### src/rtl/scoreboard_ctrl_pkg.sv
// Shared types and defaults for the measurement-run scoreboard controller.
// Holds the FSM encoding, default widths/timeout and the drain-timer width helper.
package scoreboard_ctrl_pkg;

  typedef enum logic [1:0] {
    S_IDLE  = 2'd0,
    S_RUN   = 2'd1,
    S_DRAIN = 2'd2,
    S_DONE  = 2'd3
  } state_t;

  localparam int DEF_LEN_W  = 24;
  localparam int DEF_ERR_W  = 16;
  localparam int DEF_TO_CYC = 64;

  // The drain timer counts 0 .. to_cyc-2, so $clog2(to_cyc) bits suffice.
  function automatic int timer_width(input int to_cyc);
    return (to_cyc <= 2) ? 1 : $clog2(to_cyc);
  endfunction

  localparam int DEF_TIMER_W = timer_width(DEF_TO_CYC);

endpackage

### src/rtl/scoreboard_ctrl_sat_counter.sv
// Saturating up-counter with synchronous clear; holds once it reaches limit.
// Used for issued, received and mismatch counts.
module sat_counter #(
  parameter int W = 8
) (
  input  logic         clk,
  input  logic         reset_n,
  input  logic         clr,
  input  logic         inc,
  input  logic [W-1:0] limit,
  output logic [W-1:0] count
);

  always_ff @(posedge clk or negedge reset_n) begin
    if (!reset_n) begin
      count <= '0;
    end else if (clr) begin
      count <= '0;
    end else if (inc && (count != limit)) begin
      count <= count + W'(1);
    end
  end

endmodule

### src/rtl/scoreboard_ctrl.sv
// Measurement-run controller: issues i_len samples, collects results and
// mismatches, then finishes on full receipt, drain timeout or abort.
module scoreboard_ctrl
  import scoreboard_ctrl_pkg::*;
#(
  parameter int LEN_W  = DEF_LEN_W,
  parameter int ERR_W  = DEF_ERR_W,
  parameter int TO_CYC = DEF_TO_CYC
) (
  input  logic             clk,
  input  logic             reset_n,
  input  logic             i_start,
  input  logic             i_abort,
  input  logic [LEN_W-1:0] i_len,
  input  logic             i_result_valid,
  input  logic             i_mismatch,
  output logic             o_issue,
  output logic             o_busy,
  output logic             o_done,
  output logic             o_timeout,
  output logic             o_aborted,
  output logic [LEN_W-1:0] o_issued,
  output logic [LEN_W-1:0] o_received,
  output logic [ERR_W-1:0] o_err_ctr,
  output state_t           o_state
);

  localparam int TW = timer_width(TO_CYC);

  state_t           state, state_d;
  logic [LEN_W-1:0] len_q;
  logic [TW-1:0]    timer;
  logic             timeout_q, aborted_q;
  logic             busy, start_ok, abort_ev, to_ev;
  logic             rcv_acc, err_acc, rcv_last;

  // Handshake: i_result_valid is a single-cycle strobe with no back-pressure;
  // i_mismatch is meaningful only in a cycle where i_result_valid is high.
  assign busy     = (state == S_RUN) || (state == S_DRAIN);
  assign start_ok = (state == S_IDLE) && i_start;
  assign rcv_acc  = busy && i_result_valid;
  assign err_acc  = rcv_acc && i_mismatch && (o_received != len_q);
  // True when the received count is (or becomes, this cycle) the full length.
  assign rcv_last = (o_received == len_q) ||
                    (rcv_acc && (o_received == len_q - LEN_W'(1)));

  always_ff @(posedge clk or negedge reset_n) begin
    if (!reset_n) state <= S_IDLE;
    else          state <= state_d;
  end

  always_comb begin
    state_d  = state;
    abort_ev = 1'b0;
    to_ev    = 1'b0;
    case (state)
      S_IDLE: begin
        if (i_start) state_d = (i_len == '0) ? S_DONE : S_RUN;
      end
      S_RUN: begin
        if (i_abort) begin
          state_d  = S_IDLE;
          abort_ev = 1'b1;
        end else if (o_issued == len_q - LEN_W'(1)) begin
          state_d = S_DRAIN;
        end
      end
      S_DRAIN: begin
        if (i_abort) begin
          state_d  = S_IDLE;
          abort_ev = 1'b1;
        end else if (rcv_last) begin
          state_d = S_DONE;
        end else if (!i_result_valid && (timer == TW'(TO_CYC - 2))) begin
          state_d = S_DONE;
          to_ev   = 1'b1;
        end
      end
      S_DONE: state_d = S_IDLE;
      default: state_d = S_IDLE;
    endcase
  end

  always_comb begin
    o_issue = (state == S_RUN);
    o_busy  = busy;
    o_done  = (state == S_DONE);
    o_state = state;
  end

  always_ff @(posedge clk or negedge reset_n) begin
    if (!reset_n)      len_q <= '0;
    else if (start_ok) len_q <= i_len;
  end

  // Quiet-cycle timer: the timeout lands TO_CYC edges after the last result
  // (or after the final issue when nothing arrives in DRAIN). Needs TO_CYC >= 2.
  always_ff @(posedge clk or negedge reset_n) begin
    if (!reset_n) begin
      timer <= '0;
    end else if ((state != S_DRAIN) || i_result_valid) begin
      timer <= '0;
    end else if (timer != TW'(TO_CYC - 2)) begin
      timer <= timer + TW'(1);
    end
  end

  always_ff @(posedge clk or negedge reset_n) begin
    if (!reset_n) begin
      timeout_q <= 1'b0;
      aborted_q <= 1'b0;
    end else if (start_ok) begin
      timeout_q <= 1'b0;
      aborted_q <= 1'b0;
    end else begin
      if (abort_ev) aborted_q <= 1'b1;
      if (to_ev)    timeout_q <= 1'b1;
    end
  end

  assign o_timeout = timeout_q;
  assign o_aborted = aborted_q;

  sat_counter #(.W(LEN_W)) u_issued (
    .clk     (clk),
    .reset_n (reset_n),
    .clr     (start_ok),
    .inc     (state == S_RUN),
    .limit   (len_q),
    .count   (o_issued)
  );

  sat_counter #(.W(LEN_W)) u_received (
    .clk     (clk),
    .reset_n (reset_n),
    .clr     (start_ok),
    .inc     (rcv_acc),
    .limit   (len_q),
    .count   (o_received)
  );

  sat_counter #(.W(ERR_W)) u_err (
    .clk     (clk),
    .reset_n (reset_n),
    .clr     (start_ok),
    .inc     (err_acc),
    .limit   ({ERR_W{1'b1}}),
    .count   (o_err_ctr)
  );

endmodule
### config.mk
export PLATFORM = ihp-sg13g2
export DESIGN_NAME = scoreboard_ctrl
export DESIGN_NICKNAME = d
export VERILOG_FILES = /design/src/rtl/scoreboard_ctrl_pkg.sv /design/src/rtl/scoreboard_ctrl_sat_counter.sv /design/src/rtl/scoreboard_ctrl.sv
export SDC_FILE = /design/constraint.sdc
export NUM_CORES = 1
export LEC_CHECK = 0
export ABC_AREA = 1
export BUFFER_PORTS_ARGS = -buffer_cell sg13g2_buf_2
export CORE_UTILIZATION = 47
export DETAILED_ROUTE_END_ITERATION = 12
export GPL_TIMING_DRIVEN = 0
export PLACE_DENSITY = 0.66
export SYNTH_ARGS = -nofsm -noshare
export SYNTH_HDL_FRONTEND = slang
export SYNTH_SLANG_ARGS = --single-unit
### constraint.sdc
create_clock -name clk -period 2.73 [get_ports clk]
set_input_delay 0.4095 -clock clk [delete_from_list [all_inputs] [get_ports clk]]
set_output_delay 0.4095 -clock clk [all_outputs]
set_load 0.01 [all_outputs]
### ihp-sg13g2_excerpts/config.mk
# Some lines of ihp-sg13g2/config.mk
# A value set with ?= is a default, which the design's own settings replace.
export DONT_USE_CELLS += \
sg13g2_lgcp_1 \
sg13g2_sighold \
sg13g2_slgcp_1 \
sg13g2_dfrbp_2
export IO_PLACER_V ?= Metal2
export IO_PLACER_H ?= Metal3
export CORE_MARGIN ?= 17.5
export PLACE_DENSITY ?= 0.65
export MIN_ROUTING_LAYER    ?= Metal2
export MAX_ROUTING_LAYER    ?= Metal5
### ihp-sg13g2_excerpts/tech.lef
# Some lines of ihp-sg13g2/lef/sg13g2_tech.lef
LAYER Metal2
  TYPE ROUTING ;
  DIRECTION VERTICAL ;
  PITCH 0.48 ;
  WIDTH 0.20 ;
END Metal2
LAYER Metal3
  TYPE ROUTING ;
  DIRECTION HORIZONTAL ;
  PITCH 0.42 ;
  WIDTH 0.20 ;
END Metal3
LAYER Metal4
  TYPE ROUTING ;
  DIRECTION VERTICAL ;
  PITCH 0.48 ;
  WIDTH 0.20 ;
END Metal4
LAYER Metal5
  TYPE ROUTING ;
  DIRECTION HORIZONTAL ;
  PITCH 0.42 ;
  WIDTH 0.20 ;
END Metal5
# Some lines of ihp-sg13g2/lef/sg13g2_stdcell.lef
SITE CoreSite
  CLASS CORE ;
  SIZE 0.48 BY 3.78 ;
END CoreSite
### ihp-sg13g2_excerpts/setRC.tcl
# Some lines of ihp-sg13g2/setRC.tcl
# kohm/um and pF/um, for estimates until the routed wires are extracted.
set_layer_rc -layer Metal2 -resistance 2.53519E-03 -capacitance 1.69121E-04
set_layer_rc -layer Metal3 -resistance 1.54329E-03 -capacitance 1.82832E-04
set_layer_rc -layer Metal4 -resistance 6.31424E-04 -capacitance 1.66454E-04
set_layer_rc -layer Metal5 -resistance 6.84051E-04 -capacitance 8.57431E-05
set_wire_rc -signal -resistance 2.07259E-03 -capacitance 1.73072E-04
set_wire_rc -clock -resistance 2.48603E-03 -capacitance 1.44812E-04
### ihp-sg13g2_excerpts/cells.lib
/* Parts of the Liberty data used for synthesis and timing (excerpt, values as in the source). It
   holds, for a selection of cell families, the type with the most total area after synthesis (run
   1). Some cells of the worst setup path after layout (run 1) are included. Delay tables are given
   for some arcs of that path, cut to the rows and columns near its slews and loads. Further tables
   are examples, with their first few index points only. Other cells, attributes and tables are
   omitted. */
/* ihp-sg13g2/lib/sg13g2_stdcell_typ_1p20V_25C.lib */
library (sg13g2_stdcell_typ_1p20V_25C) {
  delay_model : table_lookup;
  capacitive_load_unit (1,pf);
  leakage_power_unit : "1pW";
  time_unit : "1ns";
  voltage_unit : "1V";
  nom_temperature : 25;
  nom_voltage : 1.2;
  operating_conditions (sg13g2_stdcell_typ_1p20V_25C) {
    process : 1;
    temperature : 25;
    voltage : 1.2;
  }
  lu_table_template (TIMING_DELAY_7x7ds1) {
    variable_1 : input_net_transition;
    variable_2 : total_output_net_capacitance;
  }
  power_lut_template (passive_POWER_7x1ds1) {
    variable_1 : input_transition_time;
  }
  cell (sg13g2_buf_1) {
    area : 7.2576;
    pin (X) {
      direction : "output";
      function : "A";
      timing () {
        related_pin : "A";
        timing_sense : positive_unate;
        timing_type : combinational;
        cell_rise (TIMING_DELAY_7x7ds1) {
          index_1 ("0.0966, 0.174, 0.3294");
          index_2 ("0.001, 0.0234");
          values ( \
            "0.0829743, 0.149228", \
            "0.103788, 0.170779", \
            "0.132908, 0.202704" \
          );
        }
      }
    }
    pin (A) {
      direction : "input";
      capacitance : 0.00226339;
    }
  }
  cell (sg13g2_dfrbpq_1) {
    area : 48.9888;
    cell_leakage_power : 510.516;
    pin (Q) {
      direction : "output";
      function : "IQ";
      timing () {
        related_pin : "CLK";
        timing_sense : non_unate;
        timing_type : rising_edge;
        cell_fall (TIMING_DELAY_7x7ds1) {
          index_1 ("0.0186, 0.0966");
          index_2 ("0.001, 0.0234, 0.039");
          values ( \
            "0.154285, 0.209118, 0.243731", \
            "0.191894, 0.246853, 0.281603" \
          );
        }
      }
    }
    pin (CLK) {
      direction : "input";
      capacitance : 0.00276968;
      internal_power () {
        rise_power (passive_POWER_7x1ds1) {
          index_1 ("0.0186, 0.0966");
          values ( \
            "0.0110468, 0.0106605" \
          );
        }
      }
    }
    pin (D) {
      direction : "input";
      capacitance : 0.00141962;
    }
    pin (RESET_B) {
      direction : "input";
      capacitance : 0.00508666;
    }
    ff (IQ,IQN) {
      clear : "RESET_B'";
      clocked_on : "CLK";
      next_state : "D";
    }
  }
  cell (sg13g2_inv_1) {
    area : 5.4432;
    cell_leakage_power : 63.0032;
    pin (Y) {
      direction : "output";
      function : "!(A)";
    }
    pin (A) {
      direction : "input";
      capacitance : 0.00286745;
    }
  }
  cell (sg13g2_nand2_1) {
    area : 7.2576;
    cell_leakage_power : 81.2456;
    pin (Y) {
      direction : "output";
      function : "!(A*B)";
      timing () {
        related_pin : "A";
        timing_sense : negative_unate;
        timing_type : combinational;
        cell_rise (TIMING_DELAY_7x7ds1) {
          index_1 ("0.0186, 0.0966");
          index_2 ("0.001, 0.0234");
          values ( \
            "0.022718, 0.0868603", \
            "0.0437056, 0.129513" \
          );
        }
      }
    }
    pin (A) {
      direction : "input";
      capacitance : 0.00288593;
    }
    pin (B) {
      direction : "input";
      capacitance : 0.00297812;
    }
  }
  cell (sg13g2_nor2_1) {
    area : 7.2576;
    cell_leakage_power : 82.9235;
    pin (Y) {
      direction : "output";
      function : "!(A+B)";
    }
    pin (A) {
      direction : "input";
      capacitance : 0.00304068;
    }
    pin (B) {
      direction : "input";
      capacitance : 0.00291906;
    }
  }
  cell (sg13g2_nor3_2) {
    area : 16.3296;
    pin (Y) {
      direction : "output";
      function : "!(A+B+C)";
      timing () {
        related_pin : "B";
        timing_sense : negative_unate;
        timing_type : combinational;
        cell_rise (TIMING_DELAY_7x7ds1) {
          index_1 ("0.0186, 0.0966");
          index_2 ("0.001, 0.0468");
          values ( \
            "0.0646975, 0.269395", \
            "0.0892436, 0.298488" \
          );
        }
      }
    }
    pin (A) {
      direction : "input";
      capacitance : 0.00575969;
    }
    pin (B) {
      direction : "input";
      capacitance : 0.0057518;
    }
    pin (C) {
      direction : "input";
      capacitance : 0.00557185;
    }
  }
  cell (sg13g2_xnor2_1) {
    area : 14.5152;
    cell_leakage_power : 194.767;
    pin (Y) {
      direction : "output";
      function : "!(A^B)";
      timing () {
        related_pin : "B";
        timing_sense : non_unate;
        timing_type : combinational;
        cell_rise (TIMING_DELAY_7x7ds1) {
          index_1 ("0.0186, 0.0966, 0.174");
          index_2 ("0.001, 0.0234");
          values ( \
            "0.04714, 0.18021", \
            "0.0754391, 0.216223", \
            "0.0931871, 0.250497" \
          );
        }
      }
    }
    pin (A) {
      direction : "input";
      capacitance : 0.00562179;
    }
    pin (B) {
      direction : "input";
      capacitance : 0.00508831;
    }
  }
}
### Yosys cells after proc, flatten, opt, wreduce, memory -nomap -nowiden

Cells that the tools add are included.

| operators by class | value |
|---|---|
| reduce and logical (&&, ||, !) cells | 23 |
| add/sub/neg operators | 5 |
| multiplexer cells | 26 |
| equal/unequal tests | 15 |

Operator list:

| operator | number |
|---|---|
| 24-bit 2-to-1 mux | 4 |
| 24-bit == test | 3 |
| 24-bit by 1-bit adder with 24-bit output (second input constant) | 2 |
| 24-bit inequality test | 2 |
| 16-bit 2-to-1 mux | 2 |
| 24-bit zero test | 1 |
| 24-bit by 1-bit subtractor with 24-bit output (second input constant) | 1 |
| 16-bit by 1-bit adder with 16-bit output (second input constant) | 1 |
| 16-bit inequality test (second input constant) | 1 |
| 2-bit 2-to-1 mux | 7 |
| 6-bit 2-to-1 mux | 2 |
| 2-bit nonzero test | 6 |
| 1-bit 2-to-1 mux | 10 |
| 1-bit logical AND | 9 |
| 2-bit case mux with 4 select lines | 1 |
| 6-bit by 1-bit adder with 6-bit output (second input constant) | 1 |
| 6-bit == test (second input constant) | 1 |
| 6-bit inequality test (second input constant) | 1 |
| 2-bit == test (second input constant) | 2 |
| 2-bit inequality test (second input constant) | 2 |
| 4-bit by 3-bit inequality test with 1-bit output (second input constant) | 1 |
| 1-bit logical OR | 3 |
| 3-bit inequality test (second input constant) | 1 |
| 3-bit AND reduction | 1 |
| 4 further kinds | 4 |

| word-level totals | value |
|---|---|
| register bits | 98 |
| input port bits | 30 |

### Longest topological paths before layout

Gate-level depths: netlist (run 1).

| logic depth | value |
|---|---|
| word-level depth | 10 |
| gate-level depth with buffers | 24 |
| gate-level depth less buffers | 24 |

### Modules after synthesis

A second synthesis (run 1) with hierarchy kept.

| unflattened totals | value |
|---|---|
| cells, all modules | 1,051 |
| area total of the unflattened synthesis | 13,259.6 um^2 |

By module, submodules not included:

| module | times used | cells an instance | seq. area each (um^2) | area each (um^2) |
|---|---|---|---|---|
| scoreboard_ctrl | 1 | 449 | 1,665.6 | 5,323.4 |
| sat_counter (u_issued) | 1 | 236 | 1,175.7 | 3,064.5 |
| sat_counter (u_received) | 1 | 233 | 1,175.7 | 3,035.5 |
| sat_counter (u_err) | 1 | 133 | 783.8 | 1,836.2 |

### Worst setup path before layout (run 1)

OpenSTA, ideal clock, no wires.

| path | value |
|---|---|
| path type | reg-to-reg |
| start | register len_q[0] |
| end | register state[1], in the netlist o_state[1] |
| setup slack | 0.346 ns |
| arrival time | 2.257 ns |
| data required time | 2.603 ns |
| cell stages (with the launch flop) | 20 |
| library setup time | 0.127 ns |
| path buffers | 4 |
| cells stage by stage | dfrbpq_1 buf_16 nor2_2 nand4_1 buf_4 nor3_2 nand4_1 buf_4 nor3_2 nand4_1 nor3_2 nand4_1 buf_4 nor3_2 nand3_1 nand2_1 nand3_1 a21oi_2 inv_1 o21ai_1 |

| between the ends | value |
|---|---|
| cells in the longest elaborated chain, start to end | 7 |
| elaborated cells between the ends (all ways) | 12 |
| classes of those cells | add/sub (1); eq/ne (5); mux (3); reduce/logical (3) |

RTL lines:

| item | line | RTL |
|---|---|---|
| start, declared | scoreboard_ctrl.sv:31 | `logic [LEN_W-1:0] len_q;` |
| start signal, assigned | scoreboard_ctrl.sv:93 | `else if (start_ok) len_q <= i_len;` |
| 24-bit by 1-bit subtractor with 24-bit output | scoreboard_ctrl.sv:45, scoreboard_ctrl.sv:64 |  |
| 24-bit == test | scoreboard_ctrl.sv:45 | `(rcv_acc && (o_received == len_q - LEN_W'(1)));` |
| 1-bit logical AND | scoreboard_ctrl.sv:45 |  |
| 1-bit logical OR | scoreboard_ctrl.sv:44 | `assign rcv_last = (o_received == len_q) \|\|` |
| 2-bit 2-to-1 mux | scoreboard_ctrl.sv:72 | `end else if (rcv_last) begin` |
| 2-bit 2-to-1 mux | scoreboard_ctrl.sv:69 | `if (i_abort) begin` |
| 2-bit case mux with 4 select lines | scoreboard_ctrl.sv:56 | `case (state)` |
| end signal, assigned | scoreboard_ctrl.sv:49 | `else state <= state_d;` |
| end, declared | scoreboard_ctrl.sv:30 | `state_t state, state_d;` |

Parallel ways exist; a longest one is shown, timed or not.
A chain may end at the register's enable or synchronous reset.

### Worst setup path after layout (run 1)

| path | value |
|---|---|
| start | register len_q[1] |
| end | register state[0], in the netlist o_state[0] |

Same word-level chain as after synthesis.

### Use of the excerpt's cells after synthesis (run 1)

Cells by type:

| cell type | number | area (um^2) |
|---|---|---|
| dfrbpq_1 | 98 | 4,800.9 |
| xnor2_1 | 54 | 783.8 |
| nor2_1 | 107 | 776.6 |
| nand2_1 | 88 | 638.7 |
| inv_1 | 105 | 571.5 |
| buf_1 | 13 | 94.3 |
| nor3_2 | 4 | 65.3 |
| other types (24) | 268 | 2,812.3 |
| total | 737 | 10,543.4 |

### Cell delays on the worst setup path of the routed design (run 1)

With extracted wires. A load is pins plus wire; the timer also models wire resistance, so a delay can differ from the table's value at that load.

| start of the path | value |
|---|---|
| path type | reg-to-reg |
| clock arrival at the launching flip-flop | 0.3015 ns |

Arcs:

| cell type | arc | edges | wire delay to the input (ns) | slew at the input (ns) | load (pF) | arc delay (ns) |
|---|---|---|---|---|---|---|
| dfrbpq_1 | CLK -> Q | rise -> fall | 0.0000 | 0.0304 | 0.0125 | 0.1882 |
| buf_8 | A -> X | fall -> fall | 0.0002 | 0.0468 | 0.0304 | 0.0868 |
| nor2_2 | B -> Y | fall -> rise | 0.0004 | 0.0271 | 0.0135 | 0.0720 |
| nand4_1 | B -> Y | rise -> fall | 0.0002 | 0.0732 | 0.0062 | 0.1313 |
| buf_4 | A -> X | fall -> fall | 0.0001 | 0.1054 | 0.0157 | 0.1130 |
| nor3_2 | A -> Y | fall -> rise | 0.0002 | 0.0293 | 0.0118 | 0.1217 |
| nand4_1 | C -> Y | rise -> fall | 0.0001 | 0.1120 | 0.0080 | 0.1663 |
| buf_4 | A -> X | fall -> fall | 0.0001 | 0.1249 | 0.0100 | 0.1153 |
| nor3_2 | B -> Y | fall -> rise | 0.0001 | 0.0267 | 0.0215 | 0.1590 |
| nand4_1 | A -> Y | rise -> fall | 0.0003 | 0.1656 | 0.0050 | 0.1356 |
| buf_4 | A -> X | fall -> fall | 0.0000 | 0.1109 | 0.0191 | 0.1172 |
| nor3_2 | A -> Y | fall -> rise | 0.0003 | 0.0318 | 0.0124 | 0.1250 |
| buf_1 | A -> X | rise -> rise | 0.0001 | 0.1173 | 0.0091 | 0.1126 |
| nand3_1 | A -> Y | rise -> fall | 0.0001 | 0.0483 | 0.0162 | 0.1491 |
| xnor2_1 | B -> Y | fall -> rise | 0.0002 | 0.1558 | 0.0058 | 0.1222 |
| nand3_1 | B -> Y | rise -> fall | 0.0001 | 0.0965 | 0.0087 | 0.1287 |
| nor3_1 | C -> Y | fall -> rise | 0.0001 | 0.1074 | 0.0042 | 0.1118 |
| nand3_1 | A -> Y | rise -> fall | 0.0000 | 0.1021 | 0.0103 | 0.1321 |
| nand3_1 | A -> Y | fall -> rise | 0.0001 | 0.1141 | 0.0083 | 0.0806 |
| nand3_1 | B -> Y | rise -> fall | 0.0001 | 0.0623 | 0.0039 | 0.0859 |
| nand2_1 | A -> Y | fall -> rise | 0.0000 | 0.0633 | 0.0032 | 0.0424 |

| end of the path | value |
|---|---|
| arrival time | 2.8012 ns |
| data required time | 2.9250 ns |
| setup slack | 0.1238 ns |

==> results of run 1 <==
-- kinds of logic (layout without fill, tap and decap cells) --
kind of cell | after synthesis | in the layout | synth area share, %
and+or+nand+nor | 371 | 371 | 29.7
buffers and inverters | 127 | 319 | 7.78
DFF | 98 | 98 | 45.5
xor gates and xnor gates | 76 | 76 | 10.5
AOI/OAI and AO/OA | 60 | 60 | 5.66
muxes | 5 | 5 | 0.878
-- cell usage in the layout (no fill, tap or decap), types with 18 or more instances in the layout --
cell type,instances
nand2_1,87
nor2_1,107
nand3_1,30
nor3_1,67
buf_1,73
inv_1,117
dfrbpq_1,96
nand4_1,18
o21ai_1,33
xnor2_1,54
buf_2,103
xor2_1,22
-- final cells by class --
| cell class | instances | area share, % |
|---|---|---|
| flip-flops and latches | 98 | 37.8 |
| repair buffers | 162 | 10.9 |
| multi-input cells | 512 | 38.8 |
| plain buffers | 21 | 1.60 |
| clock buffers | 17 | 5.89 |
| clock inverters | 14 | 0.599 |
| inverters | 105 | 4.52 |
-- power by group through the flow --
stage | Sequential, mW | Combinational, mW | Clock [mW]
5_1_grt | 2.50 | 1.72 | 1.43
4_1_cts | 2.47 | 1.52 | 1.37
6_report | 2.48 | 1.55 | 1.35
3_3_place_gp | 2.49 | 1.44 | 0
3_5_place_dp | 2.49 | 1.51 | 0
2_1_floorplan | 2.45 | 1.03 | 0
-- tightest hold or removal path, stage by stage --
cell	delay, ps
buf_2	60
nand2_1	40
o21ai_1	40
-- worst max-delay path by stage --
| stage | slack (ps) | end | from | cells after the start |
|---|---|---|---|---|
| floorplan | 350 | o_state[1] | len_q[0] | 19 |
| global placement | -50 | o_state[1] | len_q[0] | 19 |
| detailed placement | -120 | o_state[1] | len_q[0] | 19 |
| CTS | 9 | o_state[1] | len_q[0] | 20 |
| global route | -60 | o_state[0] | len_q[1] | 21 |
| finish | 120 | o_state[0] | len_q[1] | 20 |
-- repair_timing --
| item | CTS | global route |
|---|---|---|
| pin swaps | 1 | 12 |
| gates resized for setup | 0 | 6 |
| endpoints found under the setup margin | 3 | 4 |
| setup buffers | 2 | 30 |
-- per-layer routing --
layer	vias up	GRT usage, %	part of all wire [%]
Metal1	2840	-	-
Metal4	0	0	5.3
Metal2	2503	24.3	52
Metal3	177	15.0	43
Metal5	-	0	0
-- through the flow --
step | worst slack, ps | hold slack (ps) | power (mW) | util [%] | setup TNS, ps
after floorplan | 346 | 264 | 3.49 | - | 0
after global placement | -54.1 | 280 | 3.92 | 52.0 | -93.5
after detailed placement | -116 | 288 | 4.00 | 53.0 | -249
after CTS | 9.21 | 261 | 5.36 | 56.9 | 0
after global routing | -64.3 | 223 | 5.66 | 57.8 | -133
final | 124 | 277 | 5.38 | 57.8 | 0
-- sequential cells by signal, summed over array words and instances (netlist names) --
name / count
o_timeout: 1
o_aborted: 1
u_issued.count: 24
timer: 6
u_received.count: 24
len_q: 24
u_err.count: 16
o_state: 2
==> results.yml, run 1 <==
status:
  status: "finished with violations"
  violations: "max-fanout violations"
detailed_routing:
  detail_route.vias_per_cell: 5.94
  route.metal3.wl_um: 10400
  wl_per_cell_um: 26.1
  detail-route-antenna-nets: 0
  drt-pass1-iter-count: 4
  wl_metal2_um: 12500
  drc_errors: 0
  via_count: 5520
  metal4WireLength_um: 1290
  first_iter_violations: 360
  drt-total-wl_um: 24200
clock_network:
  path_clk_slew_ps: 30
  clockBufferDepth: 2
  cts_tree: "built"
  cts-root-buf: "buf_8"
  cts_buffers: 17
  cts-hold-fix-buffers: 0
  insertion_delay_ps: 310
  cts_sinks: 98
  ctsHtreeMaxLevel: 4
pwr:
  seqPwrFrac_pct: 46.1
  p_leak_nw: 641
  pwr_density_cell_nw_per_um2: 423
  p_comb_share_pct: 28.8
  swShare_pct: 29.1
  p_int_mw: 3.82
  vdd_drop_max_mv: 10.1
  power.share.clock_pct: 25.1
  p_sw_mw: 1.57
worst_setup_path:
  cp_num_buf_inv: 5
  startpoint_type: "flip-flop"
  worstPathRequired_ps: 2930
  cpPeakStageDelay_ps: 190
  path_delay_family: "simple AND/OR/NAND/NOR gates"
  r2r-end: "o_state[0]"
  rrSetupSlack_ps: 120
  cp_common_cell: "nand3_1"
  crit_fanout: 5
  critical_path_class: "flip-flop to flip-flop"
  critical_path.cell_chain: "buf_8, nor2_2, nand4_1, buf_4, nor3_2, nand4_1, buf_4, nor3_2, nand4_1, buf_4, nor3_2, buf_1, nand3_1, xnor2_1, nand3_1, nor3_1, nand3_1, nand3_1, nand3_1, nand2_1"
  r2r-start: "len_q[1]"
  worst_path_max_delay_cell: "dfrbpq_1"
  reg2reg_depth: 20
  cp-end-kind: "flip-flop"
  crit_arrival_ps: 2800
floorplanning:
  die_area_um2: 34100
  nWellTaps: 0
  core.rowCount: 39
  die_x_um: 185
  pin_count: 101
  floorplan.initialDensity_pct: 47.9
  core_um2: 22000
  die_h_um: 185
hold_path:
  hold_start: "i_len[22]"
  worstHoldPathType: "input port to flip-flop"
  min_to: "len_q[22]"
  hold_depth: 3
sta:
  fanout_violations: 1
  slew_violations: 0
  slew_headroom_pct: 88.0
  tightestPinTransition_ps: 300
  post-route-period-util_pct: 95.5
  setup_viol: 0
  period_minus_slack_ps: 2610
  max_freq_mhz: 384
  grt_setup_unrepaired: "yes"
  finalHoldViolCount: 0
  finClkSkew_ps: 21.0
place:
  post-place-cells: 867
  gp_congestion: 0.512
  port_buffers: 100
  hpwl_um: 19300
  placed_area_um2: 11700
cells_and_area:
  fin_nets: 947
  finalNonFillerCells: 929
  n_antenna_cell: 0
  multi_input_area_um2: 4930
  layout-area-overhead-vs-synth_pct: 20.7
  final.fill_count: 1237
  final-seq-area_um2: 4800
  drive_above_1_share_pct: 15.1
  design_area_um2: 12700
synth:
  yosysTopAreaCell: "dfrbpq_1"
  yosysTopAreaCellShare_pct: 45.5
  ys_warn_count: 1
  yosys_most_used_dff: "dfrbpq_1"
  syn_area_um2: 10500
  ys_ff_latch: 98
  ys_seq_area_share_pct: 45.5
  syn-instance-count: 737
  synth.distinct_cells: 31
  synth.area.top_cells: "dfrbpq_1, xnor2_1, nor2_1"
  yosys-top-cells-count: "nor2_1, inv_1, dfrbpq_1, nand2_1, nor3_1"
  syn_avg_cell_area_um2: 14.3
  syn_nets: 767
  synth_most_common_cell: "nor2_1"
global_route:
  grt_first_pass_wirelength_um: 36600
  antenna_found_initial: 0
  grt_pass1_vias: 5446
  groute.usage.overall_pct: 9.57
  grt-ovfl-total: 0
  grt_max_degree: 17
run:
  max_cap_violations: 0
(Power assumes the default switching activity.)
==> run 2: changes to the inputs <==
PLACE_DENSITY = 0.64   (was 0.66)
SYNTH_HIERARCHICAL = 1   (was not set)
==> run 2 against run 1 <==
Effect of this change:
- setup slack better by 81 ps
- the flow still finishes with violations (max-fanout violations)
- via count increased by 31%
- sequential cell count did not move
- worst hold slack improved by 11 ps
- largest cell class unchanged
- utilization down 1.9 points
- synthesized area is 26% higher
==> results.yml, run 2 <==
hold_path:
  worstHoldPathType: "flip-flop to flip-flop"
  hold_start: "timer[3]"
  min_to: "timer[3]"
  hold_depth: 2
sta:
  setup_viol: 0
  tightestPinTransition_ps: 374
  slew_violations: 0
  slew_headroom_pct: 85.1
  period_minus_slack_ps: 2530
  finalHoldViolCount: 0
  max_freq_mhz: 396
  fanout_violations: 1
  finClkSkew_ps: 4.67
  post-route-period-util_pct: 92.5
pwr:
  vdd_drop_max_mv: 21.8
  p_leak_nw: 823
  finalPower_mw: 5.81
  pwr_density_cell_nw_per_um2: 373
synth:
  synth_most_common_cell: "nand2_1"
  syn_area_um2: 13300
  synth.area.top_cells: "dfrbpq_1, nand2_1, xnor2_1"
  synth.distinct_cells: 30
  syn_avg_cell_area_um2: 12.6
  syn-instance-count: 1051
  yosys-top-cells-count: "nand2_1, nor2_1, inv_1, xnor2_1, dfrbpq_1"
  ys_ff_latch: 98
  yosys_most_used_dff: "dfrbpq_1"
  yosysTopAreaCell: "dfrbpq_1"
  yosysTopAreaCellShare_pct: 36.2
  ys_warn_count: 6
  ys_seq_area_share_pct: 36.2
global_route:
  grt-ovfl-total: 0
  grt_max_degree: 17
  grt_first_pass_wirelength_um: 46200
  groute.usage.overall_pct: 9.70
  grt_pass1_vias: 7058
  antenna_found_initial: 0
clock_network:
  cts-root-buf: "buf_8"
  ctsHtreeMaxLevel: 4
  path_clk_slew_ps: 30
  clockBufferDepth: 2
  cts_buffers: 17
  cts_sinks: 98
  cts_tree: "built"
  insertion_delay_ps: 310
  cts-hold-fix-buffers: 0
place:
  gp_congestion: 0.508
  port_buffers: 100
  hpwl_um: 24000
cells_and_area:
  n_antenna_cell: 0
  fin_util_pct: 56.0
  drive_above_1_share_pct: 13.8
  top_regs: "len_q x24, u_issued/count x24, u_received/count x24"
  fin_nets: 1279
  layout-area-overhead-vs-synth_pct: 17.6
  layout_commonest_cell: "nand2_1"
  layout_common_cells: "nand2_1, nor2_1, inv_1, buf_2, xnor2_1"
floorplanning:
  die_x_um: 203
  die_area_um2: 41200
  core_um2: 27900
  die_h_um: 203
  floorplan.initialDensity_pct: 47.6
  nWellTaps: 0
  pin_count: 101
  core.rowCount: 44
status:
  violations: "max-fanout violations"
  status: "finished with violations"
detailed_routing:
  detail-route-antenna-nets: 0
  first_iter_violations: 355
  drt-total-wl_um: 29700
  wl_per_cell_um: 23.6
  detail_route.vias_per_cell: 5.75
  drc_errors: 0
  via_count: 7250
  drt-pass1-iter-count: 4
worst_setup_path:
  r2r-start: "len_q[1]"
  crit_path_start: "len_q[1]"
  critical_path_class: "flip-flop to flip-flop"
  worstPathRequired_ps: 2910
  reg2reg_depth: 22
  cp-end-kind: "flip-flop"
  rrSetupSlack_ps: 200
  r2r-end: "o_state[1]"
  startpoint_type: "flip-flop"
  crit_arrival_ps: 2700
  crit_fanout: 6
run:
  max_cap_violations: 0
## run 2: where the power goes
part           internal (mW)  switching, mW
registers               2.29          0.286
clock network          0.894          0.460
logic                  0.764           1.12
total                   3.94           1.86
## run 2: critical path, cell delays in order, from the launching register on
cell and delay [ps]:
dfrbpq_2 200, buf_8 90, nor2_2 80, nand4_1 110, buf_2 110, nor3_2 140, nand4_1 190, nor3_2 120
buf_2 110, nand4_1 140, nor3_2 160, buf_1 100, nand3_1 90, buf_4 110, nand2_1 40, nand2_1 50
nand2_1 40, nand3_1 110, nor3_2 100, nand3_1 130, nand2_2 60, nand2_1 50, o21ai_1 80
## run 2: how the worst max path moves through the flow
| stage | end | slack (ps) | depth (start not counted) |
|---|---|---|---|
| 2_1_floorplan | o_state[1] | 280 | 18 |
| 5_1_grt | o_state[1] | -30 | 21 |
| 3_3_place_gp | o_state[1] | -390 | 18 |
| 4_1_cts | o_state[1] | 30 | 21 |
| 6_report | o_state[1] | 200 | 22 |
| 3_5_place_dp | o_state[1] | -450 | 18 |
## run 2: what timing repair did
action,in CTS,in global routing
cloned,0,0
gates resized for setup,0,7
pin swaps,5,13
setup buffers,8,20
setup endpoints to repair,3,3
## run 2: cells by family after synthesis
kind of cell | synth area share (%)
simple gates | 37.2
compound gates | 6.81
mux | 0.137
other cells | 0.0547
buf+inv | 6.90
flops | 36.2
xor+xnor | 12.7
## run 2: routing by layer
| layer | GRT usage [%] | wire length [µm] | vias to the layer above | share of wire [%] |
|---|---|---|---|---|
| Metal2 | 23.4 | 15100 | 3269 | 51 |
| Metal5 | 0 | 0 | - | 0 |
| Metal3 | 15.9 | 13700 | 145 | 46 |
| Metal1 | - | - | 3836 | - |
| Metal4 | 0.249 | 893 | 0 | 3.0 |
## run 2: cell type report
class,instances,area (µm²)
buffer,27,290
clock buffer,17,749
clock inverter,14,76.2
fill,1679,12300
inverter,114,630
multi-input combinational,811,7540
sequential,98,4800
tie,16,116
timing repair buffer,164,1380
## run 2: metrics by stage
stage	hold WS, ps	std cells	setup slack [ps]	setup TNS [ps]	instance area (µm²)
3_5_place_dp	285	1202	-454	-1200	14500
2_1_floorplan	263	1066	275	0	13400
5_1_grt	286	1261	-25.8	-41.2	15600
4_1_cts	274	1241	27.7	0	15400
6_report	288	1261	205	0	15600
3_3_place_gp	278	1166	-389	-1020	14300
==> run 3: changes to the inputs <==
REMOVE_ABC_BUFFERS = 1   (was not set)
==> run 3 against run 2 <==
Effect of this change:
- die area unchanged
- the flow still finishes with violations (max-fanout violations)
- setup slack got worse by 130 ps
- clock power barely moved
- register-to-register slack got worse by 130 ps
- via count is 0.74% lower
- critical path depth fell by 2
- clock-buffer cell count stayed put
- utilization decreased by 0.31 points
- highest routed layer is now Metal5
==> results.yml, run 3 (synthesis gave the netlist of run 2 again) <==
cells_and_area:
  top_regs: "len_q x24, u_issued/count x24, u_received/count x24"
  drive_above_1_share_pct: 14.3
  layout-area-overhead-vs-synth_pct: 16.9
  fin_util_pct: 55.7
  n_antenna_cell: 0
  multi_input_area_um2: 7560
  finalNonFillerCells: 1256
  layout_common_cells: "nand2_1, nor2_1, inv_1, buf_2, xnor2_1"
  final-seq-area_um2: 4810
  final.fill_count: 1678
  fin_nets: 1274
  layout_commonest_cell: "nand2_1"
detailed_routing:
  detail-route-antenna-nets: 0
  via_count: 7196
  drt-pass1-iter-count: 5
  drc_errors: 0
  first_iter_violations: 400
  drt-total-wl_um: 28700
  detail_route.vias_per_cell: 5.73
  metal4WireLength_um: 1120
  route.metal3.wl_um: 13100
  wl_per_cell_um: 22.9
  wl_metal2_um: 14500
sta:
  finClkSkew_ps: 4.88
  fanout_violations: 1
  max_freq_mhz: 376
  setup_viol: 0
  layout_setup_ws_ps: 73.0
  slew_headroom_pct: 82.7
  post-route-period-util_pct: 97.3
  fin_setup_tns_ps: 0
  finalHoldViolCount: 0
  period_minus_slack_ps: 2660
  tightestPinTransition_ps: 434
  slew_violations: 0
place:
  post-place-ws_ps: -502
  hpwl_um: 23000
  gp_congestion: 0.513
  post-place-cells: 1192
  port_buffers: 100
floorplanning:
  pin_count: 101
  core.rowCount: 44
  floorplan.initialDensity_pct: 47.6
  nWellTaps: 0
  die_x_um: 203
  die_area_um2: 41200
  core_um2: 27900
  die_h_um: 203
global_route:
  groute.usage.overall_pct: 9.32
  antenna_found_initial: 0
  grt-ovfl-total: 0
  grt_max_degree: 17
  grt_pass1_vias: 6950
  grt_first_pass_wirelength_um: 44600
status:
  status: "finished with violations"
  violations: "max-fanout violations"
worst_setup_path:
  cp-end-kind: "flip-flop"
  critical_path_class: "flip-flop to flip-flop"
  crit_arrival_ps: 2830
  cp_common_cell: "nand3_1"
  critical_path.cell_chain: "nor2_2, nand4_1, buf_2, nor3_2, nand4_1, nor3_2, nand3_1, buf_2, nor3_2, nand3_1, buf_2, nor3_2, nand3_1, nand2_1, nand3_1, nand2_1, nand3_1, nand2_2, nand2_2, o21ai_1"
  worst_path_max_delay_cell: "nor3_2"
  worstPathRequired_ps: 2900
  crit_fanout: 5
  startpoint_type: "flip-flop"
  cpPeakStageDelay_ps: 210
clock_network:
  clockBufferDepth: 2
  cts_tree: "built"
  ctsHtreeMaxLevel: 4
  insertion_delay_ps: 300
  path_clk_slew_ps: 30
  cts_sinks: 98
  cts-root-buf: "buf_8"
  cts_buffers: 17
pwr:
  pwr_density_cell_nw_per_um2: 368
  vdd_drop_max_mv: 5.83
  p_leak_nw: 830
run:
  max_cap_violations: 0
hold_path:
  worstHoldPathType: "flip-flop to flip-flop"
-- run 3: repair_timing --
action	in CTS	in global routing
resized for setup	6	21
hold buffers	0	0
pin swaps	6	15
setup buffers	8	25
endpoints found under the setup margin	35	36
-- run 3: metal layers --
layer   share of wire (%)  track usage [%]  vias up
Metal3                 46             15.3      161
Metal4                3.9            0.530        2
Metal2                 50             22.3     3224
Metal5              0.017                0        -
Metal1                  -                -     3809
-- run 3: final timing paths --
check | startpoint | end | slack, ps | cells past startpoint
min reg2reg | timer[3] | timer[3] | 290 | 2
max in group asynchronous | reset_n | len_q[23] | 1700 | 4
max reg2reg | len_q[1] | o_state[1] | 70 | 20
max | len_q[1] | o_state[1] | 70 | 20
min in group asynchronous | reset_n | u_err/count[15] | 460 | 2
min | timer[3] | timer[3] | 290 | 2
-- run 3: layout make-up --
type,count,share of cell area (%)
clock buffer,17,4.83
clock inverter,14,0.491
inverter,114,4.06
multi-input combinational,811,48.7
sequential,98,31.0
tie,16,0.749
timing repair buffer,186,10.1
-- run 3: where the power goes --
group | internal [mW] | switching [mW]
sequential | 2.29 | 0.293
clock | 0.893 | 0.454
combinational | 0.719 | 1.05
total | 3.90 | 1.80
-- run 3: stage by stage --
stage	total power [mW]	hold WS (ps)	area [µm²]
after global placement	4.16	279	14000
after global routing	6.03	268	15500
after floorplan	3.67	263	13100
after CTS	5.67	269	15300
final	5.70	290	15500
after detailed placement	4.29	283	14400
-- run 3: worst max-delay path, delay by kind of cell, from the launching register on --
family	cells	cell delay [ps]
flip-flops	1	200
AND/OR/NAND/NOR	16	1900
buffers and inverters	3	350
AO/OA/AOI/OAI	1	80
